### config.mk
export PLATFORM = ihp-sg13g2
export DESIGN_NAME = stim_pulse_monitor
export DESIGN_NICKNAME = d
export VERILOG_FILES = /design/src/rtl/stim_pulse_monitor.sv
export SDC_FILE = /design/constraint.sdc
export NUM_CORES = 1
export LEC_CHECK = 0
export BUFFER_PORTS_ARGS = -buffer_cell sg13g2_buf_2
export CAP_MARGIN = 20
export CORE_MARGIN = 25
export CORE_UTILIZATION = 27
export CTS_CLUSTER_DIAMETER = 40
export DETAILED_ROUTE_END_ITERATION = 10
export GPL_TIMING_DRIVEN = 0
export PLACE_DENSITY_LB_ADDON = 0.1
export SLEW_MARGIN = 0
export SYNTH_ARGS = -nofsm -noshare
export SYNTH_HDL_FRONTEND = slang
export SYNTH_SLANG_ARGS = --single-unit
### constraint.sdc
create_clock -name CLK -period 2.3 [get_ports CLK]
set_input_delay 0.115 -clock CLK [delete_from_list [all_inputs] [get_ports CLK]]
set_output_delay 0.115 -clock CLK [all_outputs]
set_load 0.01 [all_outputs]
### src/rtl/stim_pulse_monitor.sv
// Biphasic stimulation pulse monitor: measures phase-1, inter-phase gap and
// phase-2 lengths plus pulse period, and flags imbalance, channel and
// magnitude inconsistencies per pulse.
module stim_pulse_monitor #(
  parameter int unsigned CNT_W   = 16,
  parameter int unsigned BAL_TOL = 2,
  parameter int unsigned IPD_MAX = 64
) (
  input  logic             CLK,
  input  logic             RST,
  input  logic             EN_ST,
  input  logic [4:0]       MAG_ST,
  input  logic [2:0]       ChSel_HS,
  input  logic [2:0]       ChSel_LS,
  output logic             PULSE_VALID,
  output logic [CNT_W-1:0] PH1_LEN,
  output logic [CNT_W-1:0] IPD_LEN,
  output logic [CNT_W-1:0] PH2_LEN,
  output logic [CNT_W-1:0] PERIOD_LEN,
  output logic             PERIOD_VALID,
  output logic             BAL_ERR,
  output logic             CH_ERR,
  output logic             MAG_ERR,
  output logic             ABORT,
  output logic [15:0]      PULSE_CNT
);

  typedef enum logic [2:0] {StIdle, StPh1, StIpd, StPh2, StRest} state_e;

  localparam logic [CNT_W-1:0] CntOne = {{(CNT_W-1){1'b0}}, 1'b1};
  localparam logic [CNT_W:0]   IpdMax = (CNT_W+1)'(IPD_MAX);
  localparam logic [CNT_W:0]   BalTol = (CNT_W+1)'(BAL_TOL);

  state_e           state_q;
  logic [CNT_W-1:0] ph_cnt_q;      // shared by phase 1 and phase 2
  logic [CNT_W-1:0] ph1_len_q;
  logic [CNT_W-1:0] gap_cnt_q;     // also holds the gap length during phase 2
  logic [CNT_W-1:0] period_cnt_q;
  logic             period_run_q;  // a previous phase-1 start exists
  logic [2:0]       ref_hs_q;
  logic [2:0]       ref_ls_q;
  logic [4:0]       ref_mag_q;
  logic [2:0]       ph2_hs_q;
  logic [2:0]       ph2_ls_q;
  logic             ch_acc_q;
  logic             mag_acc_q;

  // Saturating increment; counters stick at all-ones.
  function automatic logic [CNT_W-1:0] sat_inc(input logic [CNT_W-1:0] v);
    return (v == {CNT_W{1'b1}}) ? v : v + CntOne;
  endfunction

  logic [CNT_W:0] bal_diff;
  logic [CNT_W:0] bal_abs;
  logic           bal_over;
  logic           ph1_ch_chg;
  logic           ph2_ch_chg;
  logic           swap_bad;
  logic           mag_chg;

  // Phase balance evaluated one bit wider so the difference cannot overflow.
  always_comb begin
    bal_diff = {1'b0, ph1_len_q} - {1'b0, ph_cnt_q};
    bal_abs  = bal_diff[CNT_W] ? -bal_diff : bal_diff;
    bal_over = bal_abs > BalTol;
  end

  // Consistency checks of the live inputs against captured references.
  always_comb begin
    ph1_ch_chg = (ChSel_HS != ref_hs_q) || (ChSel_LS != ref_ls_q);
    ph2_ch_chg = (ChSel_HS != ph2_hs_q) || (ChSel_LS != ph2_ls_q);
    swap_bad   = (ChSel_HS != ref_ls_q) || (ChSel_LS != ref_hs_q);
    mag_chg    = MAG_ST != ref_mag_q;
  end

  // Pulse FSM with measurement counters and registered report outputs.
  always_ff @(posedge CLK) begin
    if (RST) begin
      state_q      <= StIdle;
      ph_cnt_q     <= '0;
      ph1_len_q    <= '0;
      gap_cnt_q    <= '0;
      period_cnt_q <= '0;
      period_run_q <= 1'b0;
      ref_hs_q     <= '0;
      ref_ls_q     <= '0;
      ref_mag_q    <= '0;
      ph2_hs_q     <= '0;
      ph2_ls_q     <= '0;
      ch_acc_q     <= 1'b0;
      mag_acc_q    <= 1'b0;
      PULSE_VALID  <= 1'b0;
      PH1_LEN      <= '0;
      IPD_LEN      <= '0;
      PH2_LEN      <= '0;
      PERIOD_LEN   <= '0;
      PERIOD_VALID <= 1'b0;
      BAL_ERR      <= 1'b0;
      CH_ERR       <= 1'b0;
      MAG_ERR      <= 1'b0;
      ABORT        <= 1'b0;
      PULSE_CNT    <= '0;
    end else begin
      PULSE_VALID  <= 1'b0;
      PERIOD_VALID <= 1'b0;
      ABORT        <= 1'b0;
      if (period_run_q) begin
        period_cnt_q <= sat_inc(period_cnt_q);
      end

      unique case (state_q)
        StIdle, StRest: begin
          if (EN_ST) begin
            state_q      <= StPh1;
            ph_cnt_q     <= CntOne;
            ref_hs_q     <= ChSel_HS;
            ref_ls_q     <= ChSel_LS;
            ref_mag_q    <= MAG_ST;
            ch_acc_q     <= 1'b0;
            mag_acc_q    <= 1'b0;
            // Aborted pulses restart the period too; only the very first
            // phase-1 start after reset has no predecessor to measure from.
            period_cnt_q <= CntOne;
            period_run_q <= 1'b1;
            if (period_run_q) begin
              PERIOD_LEN   <= period_cnt_q;
              PERIOD_VALID <= 1'b1;
            end
          end
        end
        StPh1: begin
          if (EN_ST) begin
            ph_cnt_q <= sat_inc(ph_cnt_q);
            if (ph1_ch_chg) ch_acc_q  <= 1'b1;
            if (mag_chg)    mag_acc_q <= 1'b1;
          end else begin
            state_q   <= StIpd;
            ph1_len_q <= ph_cnt_q;
            gap_cnt_q <= CntOne;
          end
        end
        StIpd: begin
          if (EN_ST) begin
            state_q  <= StPh2;
            ph_cnt_q <= CntOne;
            ph2_hs_q <= ChSel_HS;
            ph2_ls_q <= ChSel_LS;
            if (swap_bad) ch_acc_q  <= 1'b1;
            if (mag_chg)  mag_acc_q <= 1'b1;
          end else if ({1'b0, gap_cnt_q} >= IpdMax) begin
            // This low sample would take the gap past the limit.
            state_q <= StRest;
            ABORT   <= 1'b1;
          end else begin
            gap_cnt_q <= sat_inc(gap_cnt_q);
          end
        end
        StPh2: begin
          if (EN_ST) begin
            ph_cnt_q <= sat_inc(ph_cnt_q);
            if (ph2_ch_chg) ch_acc_q  <= 1'b1;
            if (mag_chg)    mag_acc_q <= 1'b1;
          end else begin
            state_q     <= StRest;
            PULSE_VALID <= 1'b1;
            PH1_LEN     <= ph1_len_q;
            IPD_LEN     <= gap_cnt_q;
            PH2_LEN     <= ph_cnt_q;
            BAL_ERR     <= bal_over;
            CH_ERR      <= ch_acc_q;
            MAG_ERR     <= mag_acc_q;
            PULSE_CNT   <= PULSE_CNT + 16'd1;
          end
        end
        default: state_q <= StIdle;
      endcase
    end
  end

endmodule
==> run summary, run 1 <==
Net Switching: 1.293 mW
Post-layout min period: 2296 ps
Share of layout cells above drive strength 1: 0.1423
Clock Power Share: 0.413
# DRC: 0
Crit end category: flop
PnR worst setup slack: 3.944 ps
Place WS: -476.6 ps
Number of H-tree levels: 5
Congestion Overflow GR: 0
R2r setup slk: 4 ps
CP startpoint kind: flop
TritonCTS Buffers: 49
Status: finished, violations left
Chip height: 303.7 um
Vias in the first global route: 9,177
DRT iter0 DRCs: 453
Slew margin rel.: 0.8778
Syn Inst Count: 1,145
Port buffer count: 92
Placer Congestion: 0.4834
Cell area power density: 334.1 mW/mm2
Layout area overhead: 31.19%
Biggest area consumer among synthesized cells: dfrbpq_1
Initial Util: 0.2753
Initial antenna violation count: 0
MaxCap Viol Count: 0
WP data required: 2570 ps
Max VDD drop: 0.006169 V
Hold Path Class: in -> reg
Top-count cell post-synth: nand2_1
Yosys top cell area share: 0.4877
Synthesized flop and latch total: 173
Final core occ: 0.3612
Avg Inst Size Synth: 15.18 um2
CTS tree: built
Worst-Margin Slew: 306.5 ps
Clock latency at the later pin of the worst-skew pair: 380 ps
Cell Rows: 66
Routed WL per cell: 26.96 um
Tapcells: 0
Final setup vio count: 0
Final Cycle Share: 0.9983
Highest clock rate: 435.5 MHz
CTS Root Buffer Type: buf_8
Area contributors post-synth: dfrbpq_1 (49%), nand2_1 (9.5%), a21oi_1 (8.2%), xnor2_1 (3.5%), buf_1 (3.4%)
Final HPWL from detailed placement: 33,600 um
Max-fanout violation count: 1
Syn Std Cell Area: 0.01738 mm2
Io pins: 100
Area after DPL: 0.01989 mm2
Pin count of the biggest net entering global routing: 17
Die Area: 0.09222 mm2
Initial DRT Pass Iterations: 6
Pint: 6.320 mW
Reg power frac: 0.541
Commonest cells in the netlist: nand2_1 (227), dfrbpq_1 (173), a21oi_1 (158)
Final Slew Violations: 0
Via count: 8,860
Sequential fraction of the synthesis area: 0.4877
Failing checks: fanout limit
Global-route usage over all layers: 0.06214
CP max FO: 8
Final Instance Area: 0.02280 mm2
CORE AREA: 0.06311 mm2
Final hold violation count: 0
Comb power frac: 0.046
Total length of routed wires: 44,130 um
Path type of the worst setup path: reg -> reg
Crit path DAT: 2560 ps
Clk slew on worst S/H paths: 30 ps
Sw frac: 0.1697
Number of distinct library cells after synthesis: 36
Die W: 303.7 um
Detail Route Antenna Nets: 0
Leak: 2606 nW
Max clock buf depth: 3
Clk_skew: 4.831 ps
Dominant synthesized flop cell: dfrbpq_1
# diodes: 0
Nets: 1,640
Yosys warns: 1
TritonCTS sink count: 173
Via density: 5.412
RSZ-0062 raised after global routing: yes
First-pass GRT wire length: 65,630 um
power groups by stage:
stage | clock (mW) | combinational [mW] | sequential [mW]
2_1_floorplan | 0 | 0.216 | 4.15
3_3_place_gp | 0 | 0.297 | 4.15
3_5_place_dp | 0 | 0.316 | 4.15
4_1_cts | 3.23 | 0.348 | 4.11
5_1_grt | 3.37 | 0.399 | 4.11
6_report | 3.15 | 0.351 | 4.12
cells in the final DEF, fill, tap and decap left out, types with 11 or more instances in the layout:
master / netlist / routed
a21oi_1: 158 / 158
and2_1: 30 / 29
buf_1: 81 / 208
buf_16: 0 / 17
buf_2: 16 / 116
buf_4: 3 / 12
buf_8: 2 / 44
dfrbpq_1: 173 / 170
dlygate4sd3_1: 0 / 12
inv_1: 31 / 44
mux2_1: 11 / 11
nand2_1: 227 / 224
nand2b_1: 21 / 19
nand3_1: 26 / 26
nand3b_1: 20 / 20
nand4_1: 19 / 19
nor2_1: 81 / 76
nor2b_1: 23 / 16
nor3_1: 26 / 21
nor4_1: 18 / 12
o21ai_1: 44 / 44
tiehi: 1 / 173
xnor2_1: 42 / 42
xor2_1: 32 / 32
per-layer routing:
layer	part of all wire	wire length (um)	vias to the layer above	global-route usage
Metal5	0	0	-	0
Metal4	0.017	736	0	0.001053
Metal3	0.45	19950	98	0.1043
Metal2	0.53	23450	4004	0.1474
Metal1	-	-	4758	-
cells by family (layout without fill, tap and decap cells):
logic type	after synthesis	count (layout)	share of synthesized area
xor gates and xnor gates	74	74	0.06182
other	1	173	0.0004177
DFF	173	173	0.4877
AOI/OAI and AO/OA	222	222	0.1204
and+or+nand+nor	530	530	0.2606
buffers and inverters	134	454	0.05753
muxes	11	11	0.01149
critical path: stages, from the launching register on:
cell and delay, ps:
dfrbpq_1 170, buf_4 90, buf_8 80, nand2_2 50, nor3_2 120, buf_8 100, buf_16 70, and3_1 130
and2_2 120, buf_1 70, buf_1 60, buf_1 80, buf_1 80, buf_1 80, buf_1 70, buf_1 60
buf_1 60, buf_1 60, buf_1 70, buf_1 80, buf_1 70, buf_1 70, buf_1 60, buf_1 60
buf_1 90, xnor2_1 90, nor2_1 40
flip-flops by register name, summed over array words and instances (netlist names), 3 cells and up:
register and cells:
IPD_LEN 16, PERIOD_LEN 16, PH1_LEN 16, PH2_LEN 16
PULSE_CNT 16, gap_cnt_q 16, period_cnt_q 16, ph1_len_q 16
ph2_hs_q 3, ph2_ls_q 3, ph_cnt_q 16, ref_hs_q 3
ref_ls_q 3, ref_mag_q 5, state_q 3
final timing paths:
path / from / to / depth (start not counted)
setup / recovery: state_q[0]$_SDFFE_PP0P_ / PULSE_CNT[3]$_SDFFE_PP0P_ / 26
hold / removal: RST / period_cnt_q[0]$_SDFF_PP0_ / 3
setup reg to reg: state_q[0]$_SDFFE_PP0P_ / PULSE_CNT[3]$_SDFFE_PP0P_ / 26
hold reg to reg: mag_acc_q$_SDFFE_PP0P_ / mag_acc_q$_SDFFE_PP0P_ / 2
area by class of cell:
class / count / area (um2)
Tie cell: 173 / 1256
Clock inverter: 13 / 70.76
Clock buffer: 49 / 1504
Fill cell: 4198 / 40310
Multi-Input combinational cell: 837 / 8072
Timing Repair Buffer: 266 / 2459
Sequential cell: 173 / 8481
Buffer: 94 / 778.4
Inverter: 32 / 176.0
what timing repair did:
| item | 4_1_cts | 5_1_grt |
|---|---|---|
| cloned | 0 | 0 |
| gates resized for setup | 49 | 44 |
| hold buffers | 12 | 0 |
| setup endpoints to repair | 22 | 27 |
| pin swaps | 23 | 26 |
| setup buffers | 40 | 63 |
| hold endpoints to repair | 14 | 0 |
metrics by stage:
stage | setup TNS (ps) | std cells | total power [mW] | hold WS (ps)
final | 0 | 1637 | 7.615 | 139.4
after global routing | -418.0 | 1637 | 7.884 | 122.6
after CTS | 0 | 1581 | 7.694 | 114.9
after detailed placement | -7042 | 1469 | 4.470 | 281.4
after global placement | -879.9 | 1409 | 4.450 | 278.2
after floorplan | 0 | 1317 | 4.367 | 220.8
Note: power is estimated with default switching activity, not from simulation.
==> run 2: changes to the inputs <==
- clock period: 2.3 -> 2.05 ns (I/O delays scaled with it)
==> run 2 against run 1 <==
The flow finishes with violations (fanout limit, setup timing). Global-route usage rose by 0.073 points. Critical path depth is 1 lower. Register-to-register slack worse by 170 ps. Clock skew about the same. Via count up 1.3%. Sequential power is 12% higher. Critical path type unchanged. Largest cell class unchanged.
==> run summary, run 2 (same netlist as run 1, synthesis figures left out) <==
Status: finished, violations left
Failing checks: fanout limit, setup timing
CORE AREA: 0.06311 mm2 (unchanged)
Path type of the worst setup path: reg -> reg
Detail Route Antenna Nets: 0 (unchanged)
CTS tree: built
Crit end category: flop
Initial antenna violation count: 0 (unchanged)
Comb power frac: 0.048 (+0.002)
Final Slew Violations: 0 (unchanged)
# diodes: 0 (unchanged)
Cell Rows: 66 (unchanged)
Clk_skew: 4.682 ps (-0.1489 ps)
RSZ-0062 raised after global routing: yes
PnR worst setup slack: -165.2 ps (-169.1 ps)
CTS Root Buffer Type: buf_8
Pint: 7.106 mW (+12%)
CP max FO: 7 (-1)
Most frequent cells in the layout: buf_1 (227), nand2_1 (222), tiehi (173)
First-pass GRT wire length: 66,510 um (+1.3%)
Post-layout min period: 2215 ps (-80.87 ps)
Reg power frac: 0.540 (about the same)
Nets: 1,666 (+1.6%)
Max VDD drop: 0.007219 V (+17%)
Die Area: 0.09222 mm2 (unchanged)
Crit path DAT: 2480 ps (-80 ps)
Congestion Overflow GR: 0 (unchanged)
TritonCTS sink count: 173 (unchanged)
# DRC: 0 (unchanged)
Chip height: 303.7 um (unchanged)
Max clock buf depth: 3 (unchanged)
Leading cell type in the layout, fill and taps excluded: buf_1
Final setup vio count: 3 (+3)
Hold Path Class: in -> reg
Highest clock rate: 451.4 MHz (+3.7%)
TNS Setup: -353.4 ps (-353.4 ps)
Via density: 5.398 (-0.26%)
Final hold violation count: 0 (unchanged)
Pin count of the biggest net entering global routing: 17 (unchanged)
Tapcells: 0 (unchanged)
Port buffer count: 92 (unchanged)
Io pins: 100 (unchanged)
Share of layout cells above drive strength 1: 0.1533 (+0.01100)
Hold WS: 131.1 ps (-8.372 ps)
DRT iter0 DRCs: 518 (+14%)
Max-fanout violation count: 1 (unchanged)
Initial Util: 0.2753 (unchanged)
Worst-Margin Slew: 310.5 ps (+3.995 ps)
Fill count: 4,158 (-0.95%)
Number of H-tree levels: 5 (unchanged)
Sw frac: 0.1692 (-0.0005621)
Initial DRT Pass Iterations: 5 (-1)
Cell area power density: 368.1 mW/mm2 (+10%)
Placer Congestion: 0.4834 (unchanged)
Final Cycle Share: 1.081 (+0.08229)
Layout area overhead: 33.78%
WP data required: 2320 ps (-250 ps)
Clk slew on worst S/H paths: 30 ps (about the same)
TritonCTS Buffers: 49 (unchanged)
Leak: 2590 nW (-0.58%)
Routed WL per cell: 26.78 um (-0.66%)
Vias in the first global route: 9,337 (+1.7%)
Net Switching: 1.447 mW (+12%)
Final HPWL from detailed placement: 33,600 um (unchanged)
Global-route usage over all layers: 0.06288 (+0.0007323)
Slew margin rel.: 0.8762 (-0.001594)
Clock latency at the later pin of the worst-skew pair: 390 ps (about the same)
CP startpoint kind: flop
Multi-input gate area: 0.008129 mm2 (+0.70%)
MaxCap Viol Count: 0 (unchanged)
Total length of routed wires: 44,540 um (+0.92%)
Die W: 303.7 um (unchanged)
Clock Power Share: 0.412 (about the same)
Via count: 8,977 (+1.3%)
Register area: 0.008484 mm2 (about the same)
run 2: cell count changes in the layout (fill, tap and decap cells not counted), moves of 3 or more:
cell and change:
a21oi_1 -3, buf_8 +12, buf_4 -4, a21oi_2 +3
and3_2 +3, and3_1 -3, buf_1 +19
run 2: timing repair:
action	4_1_cts	5_1_grt
endpoints found under the hold margin	14	0
endpoints found under the setup margin	34	33
hold buffers	12	0
resized for setup	81	55
pin swaps	35	49
setup buffers	76	72
run 2: path summary, 6_finish.rpt:
check	from	endpoint	slack (ps)	depth (start not counted)
worst min-delay path	RST	PH2_LEN[13]$_SDFFE_PP0P_	130	3
worst max register to register	state_q[0]$_SDFFE_PP0P_	PULSE_CNT[3]$_SDFFE_PP0P_	-170	25
worst min register to register	mag_acc_q$_SDFFE_PP0P_	mag_acc_q$_SDFFE_PP0P_	280	2
worst max-delay path	state_q[0]$_SDFFE_PP0P_	PULSE_CNT[3]$_SDFFE_PP0P_	-170	25
run 2: through the flow:
step / area, um2 / instances / setup slack [ps] / utilization / power, mW
after floorplan: 18620 / 1317 / 103.5 / - / 4.899
after global placement: 19460 / 1409 / -383.9 / 0.3083 / 4.993
after detailed placement: 19890 / 1469 / -726.6 / 0.3152 / 5.015
after CTS: 22580 / 1613 / -174.0 / 0.3578 / 8.642
after global routing: 23250 / 1663 / -339.9 / 0.3684 / 8.867
final: 23250 / 1663 / -165.2 / 0.3684 / 8.556
run 2: final cells by class:
type / instances / area share
Sequential cell: 173 / 0.3650
Tie cell: 173 / 0.05401
Clock buffer: 49 / 0.06471
Multi-Input combinational cell: 837 / 0.3497
Buffer: 87 / 0.03372
Timing Repair Buffer: 299 / 0.1223
Clock inverter: 13 / 0.003044
Inverter: 32 / 0.007571
run 2: layer usage:
metal / part of all wire / global-route usage / wire [um]
Metal3: 0.45 / 0.1049 / 20030
Metal4: 0.018 / 0.0007325 / 800
Metal2: 0.53 / 0.1502 / 23710
Metal5: 0 / 0 / 0
run 2: power by group through the flow:
stage | clock network (mW) | registers, mW | logic, mW
global placement | 0 | 4.66 | 0.334
CTS | 3.63 | 4.62 | 0.400
detailed placement | 0 | 4.66 | 0.355
floorplan | 0 | 4.66 | 0.242
finish | 3.52 | 4.62 | 0.412
global route | 3.78 | 4.62 | 0.467
run 2: worst max-delay path, cell delays in order, from the launching register on:
cell and delay, ps:
dfrbpq_2 200, buf_8 80, nand2_2 50, nor3_2 100
buf_8 110, buf_16 70, and3_1 120, and2_2 120
buf_1 70, buf_1 60, buf_1 80, buf_1 80
buf_1 80, buf_1 70, buf_1 60, buf_1 60
buf_1 60, buf_1 70, buf_1 80, buf_1 70
buf_1 60, buf_1 60, buf_1 60, buf_1 80
xnor2_1 100, nor2_1 40
